### src/rtl/reward_scan.sv
// Neighbor-table reward scan: walks the first N entries, picks the highest-reward
// eligible next hop, derives the new Q-value and presents the reward-packet fields.
module reward_scan #(
    parameter int                    WORD_WIDTH = 16,
    parameter int                    NT_DEPTH   = 32,
    parameter int                    IDX_W      = $clog2(NT_DEPTH),
    parameter int                    E_SHIFT    = 4,
    parameter int                    H_SHIFT    = 2,
    parameter int                    HOP_COST   = 1,
    parameter logic [WORD_WIDTH-1:0] E_MIN      = 16'h0100,
    parameter logic [2:0]            PKT_REWARD = 3'd4
) (
    input  logic                  clk,
    input  logic                  rst,
    input  logic                  en,
    input  logic [IDX_W:0]        neighborCount,
    input  logic [WORD_WIDTH-1:0] myNodeID,
    input  logic [WORD_WIDTH-1:0] hopsFromSink,
    input  logic [WORD_WIDTH-1:0] myEnergy,
    output logic [IDX_W-1:0]      nTableIndex_reward,
    output logic                  nTableRead,
    input  logic [WORD_WIDTH-1:0] mNodeID,
    input  logic [WORD_WIDTH-1:0] mNodeHops,
    input  logic [WORD_WIDTH-1:0] mNodeQValue,
    input  logic [WORD_WIDTH-1:0] mNodeEnergy,
    output logic                  busy,
    output logic                  reward_done,
    output logic                  noCandidate,
    output logic [WORD_WIDTH-1:0] chosenHop,
    output logic [WORD_WIDTH-1:0] rQValue,
    output logic [WORD_WIDTH-1:0] rSourceID,
    output logic [WORD_WIDTH-1:0] rEnergyLeft,
    output logic [WORD_WIDTH-1:0] rSourceHops,
    output logic [WORD_WIDTH-1:0] rDestinationID,
    output logic [2:0]            rPacketType
);

    localparam int AW = WORD_WIDTH + 2;
    localparam int PW = WORD_WIDTH + H_SHIFT + 2;
    localparam logic [AW-1:0]         SUM_MAX = {2'b00, {WORD_WIDTH{1'b1}}};
    localparam logic [PW-1:0]         PEN_MAX = {{(H_SHIFT + 2){1'b0}}, {WORD_WIDTH{1'b1}}};
    localparam logic [IDX_W:0]        CNT_MAX = (IDX_W + 1)'(NT_DEPTH);
    localparam logic [IDX_W:0]        CNT_ONE = (IDX_W + 1)'(1);
    localparam logic [IDX_W-1:0]      IDX_ONE = IDX_W'(1);
    localparam logic [WORD_WIDTH-1:0] COST    = WORD_WIDTH'(HOP_COST);

    typedef enum logic [1:0] {
        IDLE  = 2'd0,
        SCAN  = 2'd1,
        DRAIN = 2'd2,
        PACK  = 2'd3
    } state_t;

    state_t                state;
    logic [IDX_W:0]        n_cnt;
    logic                  rd_vld;
    logic [WORD_WIDTH-1:0] id_cap;
    logic [WORD_WIDTH-1:0] hops_cap;
    logic [WORD_WIDTH-1:0] energy_cap;
    logic                  have_best;
    logic [WORD_WIDTH-1:0] best_r;
    logic [WORD_WIDTH-1:0] best_id;

    logic [AW-1:0]         sum_raw;
    logic [PW-1:0]         pen_raw;
    logic [WORD_WIDTH-1:0] sum_sat;
    logic [WORD_WIDTH-1:0] pen_sat;
    logic [WORD_WIDTH-1:0] r_cur;
    logic [WORD_WIDTH-1:0] q_new;
    logic                  elig;
    logic                  take;
    logic                  last_idx;
    logic [IDX_W:0]        cnt_clamp;

    // Reward of the entry currently on the read-data bus, saturated at both ends.
    always_comb begin
        sum_raw   = {2'b00, mNodeQValue} + ({2'b00, mNodeEnergy} >> E_SHIFT);
        sum_sat   = (sum_raw > SUM_MAX) ? '1 : sum_raw[WORD_WIDTH-1:0];
        pen_raw   = {{(H_SHIFT + 2){1'b0}}, mNodeHops} << H_SHIFT;
        pen_sat   = (pen_raw > PEN_MAX) ? '1 : pen_raw[WORD_WIDTH-1:0];
        r_cur     = (sum_sat > pen_sat) ? (sum_sat - pen_sat) : '0;
        elig      = (mNodeHops != '1) && (mNodeHops < hops_cap) && (mNodeEnergy >= E_MIN);
        take      = rd_vld && elig && (!have_best || (r_cur > best_r));
        q_new     = (best_r >= COST) ? (best_r - COST) : '0;
        last_idx  = ({1'b0, nTableIndex_reward} == (n_cnt - CNT_ONE));
        cnt_clamp = (neighborCount > CNT_MAX) ? CNT_MAX : neighborCount;
    end

    always_ff @(posedge clk or posedge rst) begin
        if (rst) begin
            state              <= IDLE;
            n_cnt              <= '0;
            rd_vld             <= 1'b0;
            id_cap             <= '0;
            hops_cap           <= '0;
            energy_cap         <= '0;
            have_best          <= 1'b0;
            best_r             <= '0;
            best_id            <= '0;
            nTableIndex_reward <= '0;
            nTableRead         <= 1'b0;
            busy               <= 1'b0;
            reward_done        <= 1'b0;
            noCandidate        <= 1'b0;
            chosenHop          <= '0;
            rQValue            <= '0;
            rSourceID          <= '0;
            rEnergyLeft        <= '0;
            rSourceHops        <= '0;
            rDestinationID     <= '0;
            rPacketType        <= '0;
        end else begin
            reward_done <= 1'b0;
            // Read data lags the address by one cycle; rd_vld tracks that.
            rd_vld      <= nTableRead;

            if (take) begin
                have_best <= 1'b1;
                best_r    <= r_cur;
                best_id   <= mNodeID;
            end

            case (state)
                IDLE: begin
                    // The reward_done cycle is still IDLE but must not accept.
                    if (en && !reward_done) begin
                        id_cap             <= myNodeID;
                        hops_cap           <= hopsFromSink;
                        energy_cap         <= myEnergy;
                        n_cnt              <= cnt_clamp;
                        have_best          <= 1'b0;
                        best_r             <= '0;
                        best_id            <= '0;
                        busy               <= 1'b1;
                        nTableIndex_reward <= '0;
                        if (cnt_clamp == '0) begin
                            state <= DRAIN;
                        end else begin
                            state      <= SCAN;
                            nTableRead <= 1'b1;
                        end
                    end
                end
                SCAN: begin
                    if (last_idx) begin
                        nTableRead         <= 1'b0;
                        nTableIndex_reward <= '0;
                        state              <= DRAIN;
                    end else begin
                        nTableIndex_reward <= nTableIndex_reward + IDX_ONE;
                    end
                end
                DRAIN: begin
                    state <= PACK;
                end
                PACK: begin
                    noCandidate    <= !have_best;
                    chosenHop      <= have_best ? best_id : '0;
                    rDestinationID <= have_best ? best_id : '0;
                    rQValue        <= have_best ? q_new : '0;
                    rSourceID      <= id_cap;
                    rEnergyLeft    <= energy_cap;
                    rSourceHops    <= hops_cap;
                    rPacketType    <= PKT_REWARD;
                    reward_done    <= 1'b1;
                    busy           <= 1'b0;
                    state          <= IDLE;
                end
                default: begin
                    state <= IDLE;
                end
            endcase
        end
    end

endmodule

### config.mk
export PLATFORM = ihp-sg13g2
export DESIGN_NAME = reward_scan
export DESIGN_NICKNAME = d
export VERILOG_FILES = /design/src/rtl/reward_scan.sv
export SDC_FILE = /design/constraint.sdc
export NUM_CORES = 1
export LEC_CHECK = 0
export ABC_AREA = 1
export BUFFER_PORTS_ARGS = -buffer_cell sg13g2_buf_2
export CAP_MARGIN = 15
export CORE_MARGIN = 18
export CORE_UTILIZATION = 38
export CTS_BUF_LIST = sg13g2_buf_2 sg13g2_buf_4 sg13g2_buf_8
export DETAILED_ROUTE_END_ITERATION = 7
export PLACE_DENSITY_LB_ADDON = 0.2
export SLEW_MARGIN = 15
export SYNTH_ARGS = -nofsm -noshare
export SYNTH_HDL_FRONTEND = slang
export SYNTH_SLANG_ARGS = --single-unit
### constraint.sdc
create_clock -name clk -period 5.25 [get_ports clk]
set_input_delay 0.2625 -clock clk [delete_from_list [all_inputs] [get_ports clk]]
set_output_delay 0.2625 -clock clk [all_outputs]
set_load 0.005 [all_outputs]
==> results of run 1 <==
-- metal layers --
layer   vias to the layer above  part of all wire
Metal1                     4600                 -
Metal2                     3545              0.55
Metal3                       57              0.44
Metal4                        0             0.014
Metal5                        -                 0
-- cells by family (layout without fill, tap and decap cells) --
family,count (synthesis),after routing,share of synthesized area
buffers and inverters,226,530,0.0946
DFF,180,180,0.486
xor gates and xnor gates,30,30,0.0240
other,1,2,0.000400
AOI/OAI and AO/OA,190,190,0.0999
and+or+nand+nor,581,581,0.275
muxes,20,20,0.0200
-- area by class of cell --
type,count,area [µm²]
Tie cell,2,14.5
Multi-Input combinational cell,821,7600
Inverter,159,891
Clock buffer,49,1160
Clock inverter,12,65.3
Sequential cell,180,8820
Timing Repair Buffer,310,2650
Fill cell,2968,25800
-- worst max-delay path: cells and delay by family --
kind                   cells  cell delay, ns
and+or+nand+nor           44            2.70
buffers and inverters      6            0.91
AOI/OAI and AO/OA          1            0.16
-- flip-flops by register name, summed over array words and instances, names as in the netlist --
signal              count
noCandidate             1
rSourceID              16
have_best               1
rPacketType             1
reward_done             1
best_r                 16
nTableRead              1
busy                    1
rQValue                16
best_id                16
energy_cap             16
hops_cap               16
state                   2
rd_vld                  1
rEnergyLeft            16
rSourceHops            16
rDestinationID         16
n_cnt                   6
nTableIndex_reward      5
id_cap                 16
-- power by group through the flow --
| stage | Combinational, µW | Clock (µW) | Sequential (µW) |
|---|---|---|---|
| 6_report | 1580 | 1110 | 2970 |
| 5_1_grt | 1800 | 1190 | 3030 |
| 4_1_cts | 1610 | 1130 | 2980 |
| 3_5_place_dp | 1610 | 0 | 2990 |
| 3_3_place_gp | 1570 | 0 | 2990 |
| 2_1_floorplan | 1160 | 0 | 2940 |
-- path summary, 6_finish.rpt --
kind | start | to | slack [ns]
max | mNodeQValue[0] | best_r[0] | 1.43
min | myEnergy[12] | energy_cap[12] | 0.14
max reg2reg | best_r[1] | rQValue[14] | 2.57
min reg2reg | nTableRead | rd_vld | 0.23
max in group asynchronous | rst | hops_cap[3] | 3.51
min in group asynchronous | rst | energy_cap[2] | 0.32
-- cells in the final DEF (no fill, tap or decap), types with 25 or more instances in the layout --
master	netlist	final
inv_1	157	169
nand2_1	216	216
nand3_1	65	65
a21oi_1	67	67
nor2_2	69	69
nor2_1	107	107
dfrbpq_1	180	180
o21ai_1	91	91
buf_1	50	88
buf_8	10	49
nand2_2	39	39
nand2b_1	25	25
buf_2	0	222
-- stage by stage --
step / hold slack (ns) / util / instances / setup slack (ns) / instance area, µm²
after detailed placement: 0.237 / 0.425 / 1472 / 1.08 / 20000
after CTS: 0.101 / 0.451 / 1533 / 1.40 / 21200
final: 0.135 / 0.451 / 1533 / 1.43 / 21200
after floorplan: 0.210 / - / 1229 / 1.72 / 18100
after global placement: 0.231 / 0.425 / 1472 / 1.15 / 20000
after global routing: 0.0988 / 0.451 / 1533 / 0.958 / 21200
==> results.toml, run 1 <==
[run_status]
outcome = "finished, violations left"
violations = "fanout limit"

[final_layout]
nets = 1644
syn2layout_area_growth_pct = 16.9
diodes = 0
drive_above_1_share = 0.256

[route]
first_iter_violations = 335
routed_wl_um = 37000
wl_metal3_um = 16200
wl_metal2_um = 20300
drc = 0
route.vias.total = 8202
firstDrtPassIters = 4
ant_nets = 0
post_drt_wl_per_cell_um = 24.1
wl_metal4_um = 531
viasPerCell = 5.35

[cts]
cts_root_buf = "buf_8"
cts_hold_buffers = 0
clock_sinks = 180
clkLatencyLatePin_ns = 0.31
clk_pin_slew_ns = 0.03
ctsLongestPathBuffers = 3
tritoncts = "done"
post_cts_resized = 0
numCtsBuffers = 49
cts_setup_buffers = 0
htreeDepth = 5

[synthesis]
synth.area.top_cells = "dfrbpq_1 49%, nand2_1 8.6%, inv_1 4.7%"
avgSynthCellArea_um2 = 14.8
synth.top_cell.area_share = 0.486
syn_inst = 1228
synth_common_cells = "216 x nand2_1, 180 x dfrbpq_1, 157 x inv_1"
synth_cell_type_count = 34
syn_area_um2 = 18100
ys_seq_area_frac = 0.486
yosys_warnings = 1
ys_ff_latch = 180
synth-main-ff-cell = "dfrbpq_1"
yosysMostFrequentCell = "nand2_1"
synth_area_leader_cell = "dfrbpq_1"

[timing]
min_period_ns = 3.82
fanout_violations = 1
final_max_slew_viol_count = 0
max_slew.worst_pin.slew_ns = 0.367
setup_violations = 0
skew_ns = 0.00970
setup-tns-final_ns = 0
relSlewSlack = 0.854
max_freq_mhz = 261
period_share = 0.728
hold_viol_final = 0
rsz0062_at_grt = "false"

[floorplanning]
die_x_um = 254
nWellTaps = 0
rows = 57
start_util = 0.386
die_y_um = 254
core_um2 = 47000
ios = 229
dieArea_um2 = 64700

[pwr]
clockPowerShare = 0.196
power_leakage_uw = 1.71
switching_power_uw = 1520
power_density_nw_per_um2 = 267
p_int_uw = 4130
ir_worst_vdd_v = 0.00304
p_total_uw = 5660
switching_share = 0.269
seqPwrFrac = 0.524
comb_power_share = 0.280

[place]
dp_hpwl_um = 30100
finalWeightedCongestion = 0.567
port_buffers = 222

[flow_run]
drv_cap = 0

[global_route]
antenna_found_initial = 0
grt_most_used_layer = "Metal2"
grt_pass1_vias = 8677
grtUsagemetal4 = 0.000671
gr-total-overflow = 0
use_metal3 = 0.122
grt_max_degree = 17
grt_usage = 0.0754
gr-usage-metal2 = 0.185
grt_pass1_wl_um = 57700

[critical_path]
path_class = "input pin to register"
arrival_ns = 4.01
path_max_fanout = 8
r2r_cells = 29
cp.required_ns = 5.44
crit_slowest_cell = "buf_1"
crit_path_start_kind = "input pin"
crit_path_end_kind = "register"
crit_top_cell = "nand2_2"
critical-path-max-stage-delay_ns = 0.20

[worst_hold_path]
hp-class = "input pin to register"
whs_path_depth = 3
(Power assumes the default switching activity.)
==> inputs of run 2 (changes only) <==
Settings changed: ABC_AREA 1 to 0.
Clock period 5.25 ns to 3.3 ns, I/O delays scaled along.
==> results.toml, run 2 <==
[synthesis]
synth_common_cells = "180 x dfrbpq_1, 151 x nand2_1, 144 x o21ai_1"
yosysMostFrequentCell = "dfrbpq_1"
synth.top_cell.area_share = 0.404
synth-main-ff-cell = "dfrbpq_1"
ys_seq_area_frac = 0.404
synth_cell_type_count = 37
muxShareOfSynthArea = 0.102
synth.area.top_cells = "dfrbpq_1 40%, mux2_1 9.8%, o21ai_1 6.0%"
synth_comb_area_leader = "simple AND/OR/NAND/NOR gates"
avgSynthCellArea_um2 = 15.2
synth-simple-area-share = 0.227
synth-xor-area-share = 0.0439
ys_ff_latch = 180
syn_inst = 1436
yosys_warnings = 1
synth_compound_area_frac = 0.150
synth_area_leader_cell = "dfrbpq_1"
syn_area_um2 = 21800

[floorplanning]
dieArea_um2 = 76000
nWellTaps = 0
rows = 63
die_x_um = 276
die_y_um = 276
ios = 229
core_um2 = 56900
start_util = 0.383

[run_status]
outcome = "finished, violations left"
violations = "fanout limit"

[critical_path]
crit_path_end_kind = "register"
r2r_end = "best_r[2]"
r2r-start = "hops_cap[1]"
path_max_fanout = 8
arrival_ns = 3.39
crit_path_start_kind = "input pin"
r2r_cells = 20
ff2ff_setup_slack_ns = 0.55
path_class = "input pin to register"
cp.required_ns = 3.49

[timing]
min_period_ns = 3.20
fanout_violations = 1
relSlewSlack = 0.812
period_share = 0.971
max_slew.worst_pin.slew_ns = 0.471
fin_hold_ws_ns = 0.0282
skew_ns = 0.0107
final_max_slew_viol_count = 0
rsz0062_at_grt = "true"
setup_violations = 0
hold_viol_final = 0
max_freq_mhz = 312

[global_route]
grt_max_degree = 17
grt_usage = 0.0921
grt_pass1_wl_um = 83500
gr-total-overflow = 0
antenna_found_initial = 0
grt_pass1_vias = 12400

[pwr]
power_leakage_uw = 1.99
clockPowerShare = 0.163
p_int_uw = 7670
p_total_uw = 10600
switching_share = 0.280
power_density_nw_per_um2 = 387
ir_worst_vdd_v = 0.0139
seqPwrFrac = 0.448
switching_power_uw = 2980
comb_power_share = 0.388

[final_layout]
diodes = 0
syn2layout_area_growth_pct = 26.1
most-common-layout-cells = "344 x buf_1, 257 x buf_2, 180 x dfrbpq_1, 151 x nand2_1, 144 x o21ai_1"
layout_commonest_cell = "buf_1"
register_area_um2 = 8820
drive_above_1_share = 0.175
post-route-util = 0.484
fillers = 3466
nets = 2103
multi_input_area_um2 = 11400

[route]
first_iter_violations = 714
route.vias.total = 12100
routed_wl_um = 54800
drc = 0
post_drt_wl_per_cell_um = 27.5
firstDrtPassIters = 5
viasPerCell = 6.10
ant_nets = 0

[place]
dp_hpwl_um = 44900
finalWeightedCongestion = 0.558
port_buffers = 222

[cts]
numCtsBuffers = 49
clk_pin_slew_ns = 0.03
cts_root_buf = "buf_8"
tritoncts = "done"
clkLatencyLatePin_ns = 0.31
htreeDepth = 5
clock_sinks = 180
ctsLongestPathBuffers = 3

[worst_hold_path]
worstHoldStart = "hopsFromSink[15]"
hold_end = "hops_cap[15]"
hp-class = "input pin to register"
whs_path_depth = 3

[flow_run]
drv_cap = 0
## run 2: critical path, cell delays in order
cell and delay [ns]:
buf_2 0.09, nand3_1 0.18, buf_1 0.13, nand2_1 0.06, buf_1 0.09, a21oi_1 0.09, a221oi_1 0.19, buf_1 0.12
or3_1 0.13, and3_2 0.17, buf_2 0.08, nor2_1 0.04, a221oi_1 0.22, buf_2 0.16, mux2_1 0.10, nand4_1 0.18
a221oi_1 0.15, o21ai_1 0.09, a21o_1 0.14, nor4_2 0.13, nor2_2 0.06, a221oi_1 0.21, nor2_2 0.08, buf_8 0.10
buf_8 0.09, mux2_1 0.13
## run 2: what timing repair did
item,4_1_cts,5_1_grt
resized for setup,0,42
setup buffers,1,20
pin swaps,1,48
setup endpoints to repair,9,31
endpoints found under the hold margin,5,16
hold buffers,5,16
## run 2: worst max path at each step
stage                     from    endpoint  depth (start not counted)
2_1_floorplan   mNodeEnergy[4]   best_r[0]                         29
3_3_place_gp   mNodeEnergy[10]  best_id[4]                         26
3_5_place_dp    mNodeQValue[6]  best_id[8]                         25
4_1_cts         mNodeEnergy[6]  best_r[10]                         25
5_1_grt         mNodeEnergy[6]   best_r[4]                         25
6_report        mNodeQValue[2]  best_id[8]                         26
## run 2: power groups by stage
stage | clock network (µW) | registers (µW) | logic (µW)
final | 1740 | 4770 | 4140
after global routing | 1850 | 4870 | 4560
after CTS | 1750 | 4790 | 3850
after detailed placement | 0 | 4800 | 3810
after global placement | 0 | 4790 | 3780
after floorplan | 0 | 4660 | 2740
## run 2: stage by stage
step                      instance area (µm²)  worst slack [ns]  cells  setup TNS, ns
after floorplan                         21800           -0.0726   1437          -1.45
after global placement                  25500            -0.272   1889          -7.46
after detailed placement                25500            -0.337   1889          -9.26
after CTS                               26800            0.0387   1956              0
after global routing                    27500            -0.108   1992          -2.84
final                                   27500            0.0961   1992              0
## run 2: layout make-up
cell class	count	area share
Multi-Input combinational cell	1049	0.415
Sequential cell	180	0.320
Timing Repair Buffer	646	0.209
Clock buffer	49	0.0420
Inverter	54	0.0107
Clock inverter	12	0.00237
Tie cell	2	0.000527
## run 2: routing by layer
metal | global-route usage | routed length [µm] | part of all wire
Metal2 | 0.222 | 27500 | 0.50
Metal3 | 0.153 | 25600 | 0.47
Metal4 | 0.000734 | 1620 | 0.030
Metal5 | 0 | 15 | 0.00027
## run 2: logic make-up after synthesis
family | after synthesis
buffers and inverters | 206
AOI/OAI and AO/OA | 309
xor gates and xnor gates | 66
DFF | 180
and+or+nand+nor | 554
other | 1
muxes | 120
==> inputs of run 3 (changes only) <==
Settings changed: CORE_UTILIZATION 38 to 40, SLEW_MARGIN 15 to 40.
==> results.toml, run 3 (same netlist as run 2, synthesis figures left out) <==
[final_layout]
layout_commonest_cell = "buf_1"
most-common-layout-cells = "340 x buf_1, 261 x buf_2, 180 x dfrbpq_1, 151 x nand2_1, 144 x o21ai_1"
final_area_um2 = 27100
drive_above_1_share = 0.178
syn2layout_area_growth_pct = 24.4
post-route-util = 0.505
nets = 2081
diodes = 0

[timing]
fanout_violations = 1
max_freq_mhz = 310
hold_viol_final = 0
rsz0062_at_grt = "true"
min_period_ns = 3.23
max_slew.worst_pin.slew_ns = 0.372
setup_violations = 0
final_max_slew_viol_count = 0
relSlewSlack = 0.852
setup-tns-final_ns = 0
skew_ns = 0.00939
fin_hold_ws_ns = 0.0267
period_share = 0.978

[route]
route.vias.total = 11800
wl_metal3_um = 26300
ant_nets = 0
post_drt_wl_per_cell_um = 27.2
viasPerCell = 5.98
firstDrtPassIters = 5
drc = 0
wl_metal2_um = 26100
routed_wl_um = 53500
first_iter_violations = 561
wl_metal4_um = 1130

[cts]
tritoncts = "done"
ctsLongestPathBuffers = 3
cts_root_buf = "buf_8"
clock_sinks = 180
clk_pin_slew_ns = 0.03
numCtsBuffers = 49
htreeDepth = 5
clkLatencyLatePin_ns = 0.31
cts_hold_buffers = 0

[floorplanning]
nWellTaps = 0
dieArea_um2 = 72700
die_x_um = 270
ios = 229
start_util = 0.406
core_um2 = 53800
die_y_um = 270
rows = 61

[global_route]
grt_max_degree = 17
gr-total-overflow = 0
grt_pass1_vias = 12300
grt_pass1_wl_um = 82300
antenna_found_initial = 0
grt_usage = 0.0943

[worst_hold_path]
whs_path_depth = 3
hp-class = "input pin to register"

[run_status]
outcome = "finished, violations left"
violations = "fanout limit"

[critical_path]
path_class = "input pin to register"
r2r_cells = 20
path_max_fanout = 7
ff2ff_setup_slack_ns = 0.51
cp.required_ns = 3.48
crit_slowest_cell = "a221oi_1"
crit_cells = 25
crit_path_end_kind = "register"
arrival_ns = 3.41
crit_path_start_kind = "input pin"
critical-path-max-stage-delay_ns = 0.22
cp_num_buf_inv = 7
critPathTopFamily = "compound AO/OA/AOI/OAI gates"

[pwr]
power_leakage_uw = 1.82
ir_worst_vdd_v = 0.0318
power_density_nw_per_um2 = 393
p_total_uw = 10700

[place]
dp_hpwl_um = 43700
finalWeightedCongestion = 0.491
port_buffers = 222
place_area_um2 = 25400

[flow_run]
drv_cap = 0
run 3: metal layers:
metal,part of all wire,global-route usage,vias to the layer above
Metal1,-,-,6201
Metal3,0.49,0.168,211
Metal2,0.49,0.212,5364
Metal5,0.000056,0,-
Metal4,0.021,0.00172,2
run 3: final timing paths:
check	start	endpoint
min in group asynchronous	rst	rSourceID[7]
max reg2reg	hops_cap[1]	best_id[9]
min reg2reg	nTableRead	rd_vld
min	hopsFromSink[15]	hops_cap[15]
max	mNodeEnergy[5]	best_id[9]
max in group asynchronous	rst	rQValue[9]
run 3: power by group:
part / internal, µW / switching, µW / total (µW)
combinational: 2190 / 1950 / 4140
sequential: 4350 / 410 / 4770
clock: 1100 / 656 / 1760
run 3: stage by stage:
| stage | cells | setup WS, ns |
|---|---|---|
| floorplan | 1437 | -0.0726 |
| global placement | 1880 | -0.514 |
| detailed placement | 1880 | -0.555 |
| CTS | 1954 | 0.0178 |
| global route | 1970 | -0.148 |
| finish | 1970 | 0.0725 |
run 3: worst register-to-register path, stage delays in order (launching register included):
cell      delay [ns]
dfrbpq_1        0.20
nand2b_1        0.09
a221oi_1        0.17
nor3_1          0.07
or2_1           0.11
a22oi_1         0.10
o21ai_1         0.08
a221oi_1        0.14
a221oi_1        0.07
o21ai_1         0.14
a221oi_1        0.08
nor4_1          0.22
nor4_1          0.10
nor3_1          0.15
a221oi_1        0.07
o21ai_1         0.33
nand2b_1        0.18
nor2_2          0.06
buf_8           0.11
buf_8           0.09
mux2_1          0.13
run 3: layout make-up:
type	instances	area, µm²
Multi-Input combinational cell	1049	11400
Clock buffer	49	1160
Sequential cell	180	8820
Tie cell	2	14.5
Inverter	54	296
Timing Repair Buffer	624	5370
Clock inverter	12	65.3
Fill cell	3189	26600
run 3: timing repair:
item / in CTS / in global routing
endpoints found under the hold margin: 0 / 0
setup buffers: 13 / 18
gates resized for setup: 4 / 36
pin swaps: 12 / 47
endpoints found under the setup margin: 31 / 31
